==> src/rtl/sha512_block_sequencer.sv <==
// Packs a byte stream big-endian into SHA-512 message blocks, appends the
// message padding and length, and sequences the hash core one block at a time.
module sha512_block_sequencer #(
   parameter int unsigned CNT_W = 32
) (
   input  logic              clk,
   input  logic              reset,
   input  logic [7:0]        msg_data,
   input  logic              msg_valid,
   input  logic              msg_last,
   output logic              msg_ready,
   output logic [1023:0]     core_block,
   output logic              core_start,
   output logic              core_first,
   input  logic              core_done,
   output logic              hash_valid,
   output logic              busy,
   output logic [CNT_W-1:0]  byte_count,
   output logic              len_ovf
);

   localparam int unsigned BLK_W    = 1024;
   localparam int unsigned BYTE_W   = 8;
   localparam int unsigned LEN_W    = 128;
   localparam int unsigned IDX_W    = 8;
   localparam int unsigned LAST_IDX = 127;
   localparam int unsigned LEN_IDX  = 111;

   typedef enum logic [2:0] {
      S_IDLE,
      S_FILL,
      S_PAD,
      S_LEN,
      S_ISSUE,
      S_WAIT,
      S_FINISH
   } state_t;

   state_t                r_state;
   state_t                w_state_nxt;

   logic [BLK_W-1:0]      r_block;
   logic [IDX_W-1:0]      r_index;
   logic [CNT_W-1:0]      r_byte_count;
   logic                  r_len_ovf;
   logic                  r_first_pending;
   logic                  r_owe_80;
   logic                  r_final;
   logic                  r_pad_next;
   logic                  r_len_next;

   logic                  r_msg_ready;
   logic                  r_core_start;
   logic                  r_core_first;
   logic                  r_hash_valid;
   logic                  r_busy;

   logic                  w_msg_ready_nxt;
   logic                  w_core_start_nxt;
   logic                  w_core_first_nxt;
   logic                  w_hash_valid_nxt;
   logic                  w_busy_nxt;

   logic                  w_accept_st;
   logic                  w_xfer;
   logic                  w_shift;
   logic [BYTE_W-1:0]     w_byte;
   logic [LEN_W-1:0]      w_bit_len;
   logic                  w_at_last;
   logic                  w_at_len;
   logic                  w_enter_issue;

   assign w_accept_st   = (r_state == S_IDLE) || (r_state == S_FILL);
   assign w_xfer        = msg_valid & r_msg_ready & w_accept_st;
   assign w_shift       = w_xfer | (r_state == S_PAD);
   assign w_byte        = (r_state == S_PAD) ? (r_owe_80 ? 8'h80 : 8'h00) : msg_data;
   assign w_bit_len     = LEN_W'(r_byte_count) << 3;
   assign w_at_last     = (r_index == IDX_W'(LAST_IDX));
   assign w_at_len      = (r_index == IDX_W'(LEN_IDX));
   assign w_enter_issue = (w_state_nxt == S_ISSUE) && (r_state != S_ISSUE);

   // State register
   always_ff @(posedge clk or posedge reset) begin
      if (reset) begin
         r_state <= S_IDLE;
      end else begin
         r_state <= w_state_nxt;
      end
   end

   // Next-state logic
   always_comb begin
      w_state_nxt = r_state;
      case (r_state)
         S_IDLE: begin
            if (w_xfer) begin
               w_state_nxt = msg_last ? S_PAD : S_FILL;
            end
         end
         S_FILL: begin
            if (w_xfer) begin
               if (w_at_last) begin
                  w_state_nxt = S_ISSUE;
               end else if (msg_last) begin
                  w_state_nxt = S_PAD;
               end
            end
         end
         // Padding that started at index >= 112 runs to the block end instead
         S_PAD: begin
            if (w_at_last) begin
               w_state_nxt = S_ISSUE;
            end else if (w_at_len) begin
               w_state_nxt = S_LEN;
            end
         end
         S_LEN:   w_state_nxt = S_ISSUE;
         S_ISSUE: w_state_nxt = S_WAIT;
         S_WAIT: begin
            if (core_done) begin
               if (r_final) begin
                  w_state_nxt = S_FINISH;
               end else if (r_pad_next || r_len_next) begin
                  w_state_nxt = S_PAD;
               end else begin
                  w_state_nxt = S_FILL;
               end
            end
         end
         S_FINISH: w_state_nxt = S_IDLE;
         default:  w_state_nxt = S_IDLE;
      endcase
   end

   // Output decode from the upcoming state so every output is a flop
   always_comb begin
      w_msg_ready_nxt  = 1'b0;
      w_core_start_nxt = 1'b0;
      w_core_first_nxt = 1'b0;
      w_hash_valid_nxt = 1'b0;
      w_busy_nxt       = 1'b1;
      case (w_state_nxt)
         S_IDLE: begin
            w_msg_ready_nxt = 1'b1;
            w_busy_nxt      = 1'b0;
         end
         S_FILL:   w_msg_ready_nxt = 1'b1;
         S_ISSUE: begin
            w_core_start_nxt = 1'b1;
            w_core_first_nxt = r_first_pending;
         end
         S_FINISH: w_hash_valid_nxt = 1'b1;
         default:  w_busy_nxt = 1'b1;
      endcase
   end

   always_ff @(posedge clk or posedge reset) begin
      if (reset) begin
         r_msg_ready  <= 1'b0;
         r_core_start <= 1'b0;
         r_core_first <= 1'b0;
         r_hash_valid <= 1'b0;
         r_busy       <= 1'b0;
      end else begin
         r_msg_ready  <= w_msg_ready_nxt;
         r_core_start <= w_core_start_nxt;
         r_core_first <= w_core_first_nxt;
         r_hash_valid <= w_hash_valid_nxt;
         r_busy       <= w_busy_nxt;
      end
   end

   // Block assembly, index and pad bookkeeping
   always_ff @(posedge clk or posedge reset) begin
      if (reset) begin
         r_block         <= '0;
         r_index         <= '0;
         r_owe_80        <= 1'b0;
         r_final         <= 1'b0;
         r_pad_next      <= 1'b0;
         r_len_next      <= 1'b0;
         r_first_pending <= 1'b0;
      end else begin
         if (w_shift) begin
            r_block <= {r_block[BLK_W-BYTE_W-1:0], w_byte};
            r_index <= r_index + IDX_W'(1);
         end else if (r_state == S_LEN) begin
            r_block <= {r_block[BLK_W-LEN_W-1:0], w_bit_len};
         end else if (r_state == S_ISSUE) begin
            r_index <= '0;
         end

         if (r_state == S_PAD) begin
            r_owe_80 <= 1'b0;
         end else if (w_xfer && (w_state_nxt == S_PAD)) begin
            r_owe_80 <= 1'b1;
         end else if ((r_state == S_WAIT) && (w_state_nxt == S_PAD)) begin
            r_owe_80 <= r_pad_next;
         end

         if (w_enter_issue) begin
            r_final    <= (r_state == S_LEN);
            r_pad_next <= (r_state == S_FILL) && msg_last;
            r_len_next <= (r_state == S_PAD);
         end

         if (w_xfer && (r_state == S_IDLE)) begin
            r_first_pending <= 1'b1;
         end else if (r_state == S_ISSUE) begin
            r_first_pending <= 1'b0;
         end
      end
   end

   // Message byte counter, saturating with a sticky overflow flag
   always_ff @(posedge clk or posedge reset) begin
      if (reset) begin
         r_byte_count <= '0;
         r_len_ovf    <= 1'b0;
      end else if (w_xfer) begin
         if (r_state == S_IDLE) begin
            r_byte_count <= CNT_W'(1);
            r_len_ovf    <= 1'b0;
         end else if (&r_byte_count) begin
            r_len_ovf    <= 1'b1;
         end else begin
            r_byte_count <= r_byte_count + CNT_W'(1);
         end
      end
   end

   assign msg_ready  = r_msg_ready;
   assign core_block = r_block;
   assign core_start = r_core_start;
   assign core_first = r_core_first;
   assign hash_valid = r_hash_valid;
   assign busy       = r_busy;
   assign byte_count = r_byte_count;
   assign len_ovf    = r_len_ovf;

endmodule
==> config.mk <==
export PLATFORM = asap7
export DESIGN_NAME = sha512_block_sequencer
export DESIGN_NICKNAME = d
export VERILOG_FILES = /design/src/rtl/sha512_block_sequencer.sv
export SDC_FILE = /design/constraint.sdc
export NUM_CORES = 2
export LEC_CHECK = 0
export BUFFER_PORTS_ARGS = -buffer_cell BUFx2_ASAP7_75t_R
export CAP_MARGIN = 40
export CORE_ASPECT_RATIO = 1.1
export CORE_UTILIZATION = 59
export CORNER = TC
export CTS_BUF_LIST = BUFx8_ASAP7_75t_R
export DETAILED_ROUTE_END_ITERATION = 16
export GPL_TIMING_DRIVEN = 1
export PLACE_DENSITY = 0.9
export SKIP_LAST_GASP = 1
export SLEW_MARGIN = 20
export SYNTH_ARGS = -nofsm -noshare
export SYNTH_HDL_FRONTEND = slang
export SYNTH_SLANG_ARGS = --single-unit
==> constraint.sdc <==
# times in ps, capacitances in fF
create_clock -name clk -period 3360 [get_ports clk]
set_input_delay 168 -clock clk [delete_from_list [all_inputs] [get_ports clk]]
set_output_delay 168 -clock clk [all_outputs]
set_load 3 [all_outputs]
## Word level (Yosys, flattened, before mapping)

Cells that the tools add are included.

| operators by class | value |
|---|---|
| $add $sub $neg | 2 |
| equal/unequal tests | 14 |
| multiplexer cells | 32 |
| bitwise logic cells | 3 |
| reductions and logical operators | 19 |

Operator list:

| cell | number |
|---|---|
| 1024-bit 2-to-1 mux | 2 |
| 32-bit 2-to-1 mux | 2 |
| 8-bit 2-to-1 mux | 5 |
| 32-bit by 1-bit adder with 32-bit output, second input constant | 1 |
| 32-bit AND reduction | 1 |
| 3-bit 2-to-1 mux | 8 |
| 3-bit case mux with 6 select lines | 1 |
| 8-bit by 7-bit equality test with 1-bit output, second input constant | 2 |
| 3-bit equality test, second input constant | 4 |
| 1-bit 2-to-1 mux | 12 |
| 3-bit by 2-bit equality test with 1-bit output, second input constant | 3 |
| 8-bit by 1-bit adder with 8-bit output, second input constant | 1 |
| 2-bit nonzero test | 4 |
| 3-bit by 1-bit equality test with 1-bit output, second input constant | 2 |
| 3-bit zero test | 2 |
| 2-bit AND reduction | 3 |
| 1-bit logical AND | 5 |
| 2-bit 2-to-1 mux | 2 |
| 2-bit inequality test, second input constant | 2 |
| 3-bit inequality test, second input constant | 1 |
| 3-bit nonzero test | 1 |
| 1-bit AND | 2 |
| 1-bit logical OR | 2 |
| 2-bit OR reduction | 1 |
| 1-bit bitwise OR | 1 |

| storage, ports and cells | value |
|---|---|
| flip-flop bits (word level) | 1,078 |
| input port bits | 13 |
| output and inout bits | 1,062 |
| logic and storage cells | 85 |

## Logic depth before layout (Yosys ltp)

| depth | value |
|---|---|
| depth after elaboration | 10 |
| gate-level depth with buffers | 10 |
| depth with buffers taken out | 7 |

## Worst setup path after synthesis

OpenSTA, ideal clock, no wires.

| timing path | value |
|---|---|
| path kind | in2reg |
| start | in msg_valid |
| end | reg r_block[24] (netlist: core_block[24]) |
| library setup time | 19.4 ps |
| arrival | 378.8 ps |
| data required time | 3,340.6 ps |
| slack | 2,961.8 ps |
| cell stages on the path | 9 |
| cell sequence | AND3x1 OAI21x1 BUFx4f BUFx3 BUFx3 BUFx2 NAND2x1 OA211x2 AO21x1 |

| between the ends | value |
|---|---|
| longest elaborated chain between the ends | 4 |

RTL lines:

| item | RTL line | RTL |
|---|---|---|
| start, declared | 9 | `input logic msg_valid,` |
| 1-bit AND * (2 in series) | 74 | `assign w_xfer = msg_valid & r_msg_ready & w_accept_st;` |
| 1-bit bitwise OR * | 75 | `assign w_shift = w_xfer \| (r_state == S_PAD);` |
| 1024-bit 2-to-1 mux / 2-bit nonzero test (equally long branches) | n/a |  |
| end signal, assigned | 185 | `r_block <= {r_block[BLK_W-BYTE_W-1:0], w_byte};` |
| end signal, assigned | 188 | `r_block <= {r_block[BLK_W-LEN_W-1:0], w_bit_len};` |
| end, declared | 42 | `logic [BLK_W-1:0] r_block;` |

Mark *: on every way between the ends. The rest lies on a longest branch, timed or not.
A chain may end at the register's enable or synchronous reset.

## Final worst setup path

| timing path | value |
|---|---|
| start | reg r_state[1] |
| end | reg r_block[571] (netlist: core_block[571]) |

| between the ends | value |
|---|---|
| longest elaborated chain between the ends | 5 |

RTL lines:

| item | RTL line | RTL |
|---|---|---|
| start, declared | 39 | `state_t r_state;` |
| start signal, assigned | 87 | `r_state <= w_state_nxt;` |
| 3-bit by 1-bit equality test with 1-bit output / 3-bit zero test (equally long branches) | 73 | `assign w_accept_st = (r_state == S_IDLE) \|\| (r_state == S_FILL);` |
| 1-bit logical OR | 73 |  |
| 1-bit AND | 74 |  |
| 1-bit bitwise OR | 75 |  |
| 1024-bit 2-to-1 mux / 2-bit nonzero test (equally long branches) | n/a |  |

Several ways; a longest one is shown, not always the timed one.

==> results.yml <==
worst_setup_path:
  worst_ep_required_time_ps: 3458
  worstPathCellList: "INVx1, AND2x2, OAI21x1, BUFx6f, BUFx6f, BUFx6f, BUFx3, BUFx16f, NAND2x1, OA211x2, AO21x1"
  reg2reg_slack_ps: 2574
  cpMaxStageDelayCell: "DFFASRHQNx1"
  cp-end-kind: "flip-flop"
  startpoint: "r_state[1]$_DFF_PP0_"
  r2r-start: "r_state[1]$_DFF_PP0_"
  critPathArrivalTime_ps: 884
  cpMostUsedCell: "BUFx6f"
  start_kind: "flip-flop"
  critical_path_class: "reg2reg"
  slowest_delay_ps: 96
  crit_fanout: 107
run:
  maxCapViolCount: 0
synthesis:
  ys_ff_latch: 1078
  netlist_area_um2: 794
  netlist_instances: 5696
  yosys-top-cells-area: "DFFASRHQNx1 51%, OA211x2 14%, AO21x1 10%"
  synthDistinctLibCells: 36
  syn_avg_cell_area_um2: 0.139
  synth_largest_area_cell: "DFFASRHQNx1"
  yosysWarnings: 1
  yosysTopAreaCellShare_pct: 51.5
  ys_seq_area_share_pct: 51.5
clock_network:
  ctsHoldBuffers: 0
  clk_latency_ps: 109
  cts_buffer_depth: 3
  cts.clk_slew.worst_paths_ps: 17
  tritoncts: "done"
  ctsResizeCount: 0
  cts_made_buffers: 120
  post-cts-setup-buffers: 0
  cts.sinks: 1078
  cts_max_level: 3
  cts_root_buf: "BUFx8"
placement:
  dp.final_hpwl_um: 19600
  gp_congestion: 0.689
  port_buffers: 1074
  pre_cts_slack_ps: 2509
routing:
  drtAntennaViolNets: 0
  route.detailed.drc: 0
  wl_um: 25800
  num_vias: 66100
  dr.pass1.iters: 6
  avgRoutedWirePerCell_um: 3.20
  viasPerCell: 8.19
  first_iter_violations: 2710
min_path:
  hold_class: "reg2reg"
  min_from: "r_len_next$_DFFE_PP0P_"
die:
  die_area_um2: 1500
  num_io_pins: 1075
  die_x_um: 37.0
  dieHeight_um: 40.5
  core_area_um2: 1340
  num_rows: 142
  start_util_pct: 59.2
final_layout:
  post-route-util_pct: 70.7
  nets: 7621
  layout_commonest_cell: "INVx1"
  diodes: 0
  area_delta_synth_final_pct: 19.4
  drive_gt1_share_pct: 30.1
  final_cell_mix: "1131 x INVx1, 1078 x DFFASRHQNx1, 1078 x TIEHIx1"
outcome:
  status: "complete, but fails checks"
  violations: "max-slew violations"
sta:
  worst_pin_slew_ps: 521
  finalHoldViolCount: 0
  max_slew_margin_pct: -62.9
  min_period_over_period_pct: 23.4
  max_freq_ghz: 1.27
  setup_viol: 0
  drv_slew: 161
  setup_tns_ps: 0
  setup_ws_ps: 2574
  rsz0062_at_grt: "false"
  finalClockSkew_ps: 10.8
  period_minus_slack_ps: 786
power_and_ir_drop:
  power_mw: 2.70
  vdd_drop_max_mv: 1.64
  p_leak_nw: 637
  power_density_nw_per_um2: 2850
grt:
  grt.overflow.total: 0
  grt_util_all_layers_pct: 19.7
  grt_max_degree: 199
  grt_pass1_wl_um: 35400
  grt_pass1_vias: 54300
final timing paths:
path | depth (start not counted) | to
worst max-delay path | 11 | core_block[571]$_DFFE_PP0P_
worst min-delay path | 1 | r_len_next$_DFFE_PP0P_
worst max register to register | 11 | core_block[571]$_DFFE_PP0P_
worst min register to register | 1 | r_len_next$_DFFE_PP0P_
max in group asynchronous | 8 | core_block[707]$_DFFE_PP0P_
min in group asynchronous | 2 | core_block[266]$_DFFE_PP0P_
layer usage:
layer	routed length, um	GRT usage, %	vias up
M1	-	-	21600
M2	6550	44.2	34700
M3	11900	37.9	8848
M4	6300	11.2	894
M5	1020	4.53	45
M6	19	0	8
M7	20	0.137	-
synthesized netlist by cell type:
library cell	n
AND4x1	4
BUFx6f	1
BUFx3	8
NAND2x1	935
AND2x2	24
XNOR2x1	2
AO21x1	950
DFFASRHQNx1	1078
AO32x1	2
AOI21x1	6
OAI21x1	25
AND3x2	1
AOI211x1	1
OR5x1	3
OR4x2	2
OR3x1	16
OR2x2	13
AND3x1	22
OR3x2	1
NOR2x1	12
BUFx2	438
OA21x2	9
OA31x2	1
AO22x1	96
TIEHIx1	1
AND2x4	1
XNOR2x2	8
OA211x2	929
INVx2	2
NAND3x1	2
NOR3x1	1
NOR3x2	1
BUFx4f	3
AND5x1	1
INVx1	1076
OR4x1	21
where the power goes:
| group | switching, mW | total [mW] | leakage, nW | internal, mW |
|---|---|---|---|---|
| logic | 0.976 | 1.68 | 421 | 0.699 |
| clock network | 0.138 | 0.296 | 39.2 | 0.158 |
| registers | 0.122 | 0.729 | 177 | 0.607 |
flip-flops by register name, indices dropped and copies added (netlist names):
register and flops:
busy 1, core_start 1, msg_ready 1, core_first 1, r_state 3, r_final 1
r_owe_80 1, hash_valid 1, r_first_pending 1, r_pad_next 1, r_index 8, len_ovf 1
r_len_next 1, byte_count 32, core_block 1024
layout make-up:
cell class                      count  area (um2)
Clock buffer                      153        26.8
Sequential cell                  1078         409
Multi-Input combinational cell   3089         305
Fill cell                        5732         392
Clock inverter                     70        4.02
Timing Repair Buffer             1163        98.5
Tap cell                          356        10.4
Inverter                         1078        47.2
Tie cell                         1078        47.2
kinds of logic (layout without fill, tap and decap cells):
family	after synthesis	count (layout)	synth area share, %
buffers and inverters	1528	2464	10.1
flip-flops	1078	1078	51.5
AND/OR/NAND/NOR	1060	1060	11.8
AO/OA/AOI/OAI	2019	2019	26.4
other	1	1078	0.00551
XOR/XNOR	10	10	0.206
critical path: cells and delay by family, from the launching register on:
kind                   cells  cell delay (ps)
buffers and inverters      6              382
AOI/OAI and AO/OA          3              151
and+or+nand+nor            2               43
DFF                        1               96
stage by stage:
step	hold slack, ps	area (um2)	cells
after global placement	57.0	902	7801
after global routing	60.2	947	8065
after floorplan	55.2	841	6773
final	58.8	947	8065
after CTS	58.8	941	8049
after detailed placement	58.7	910	7826
Power figures use the tool's default switching activity.
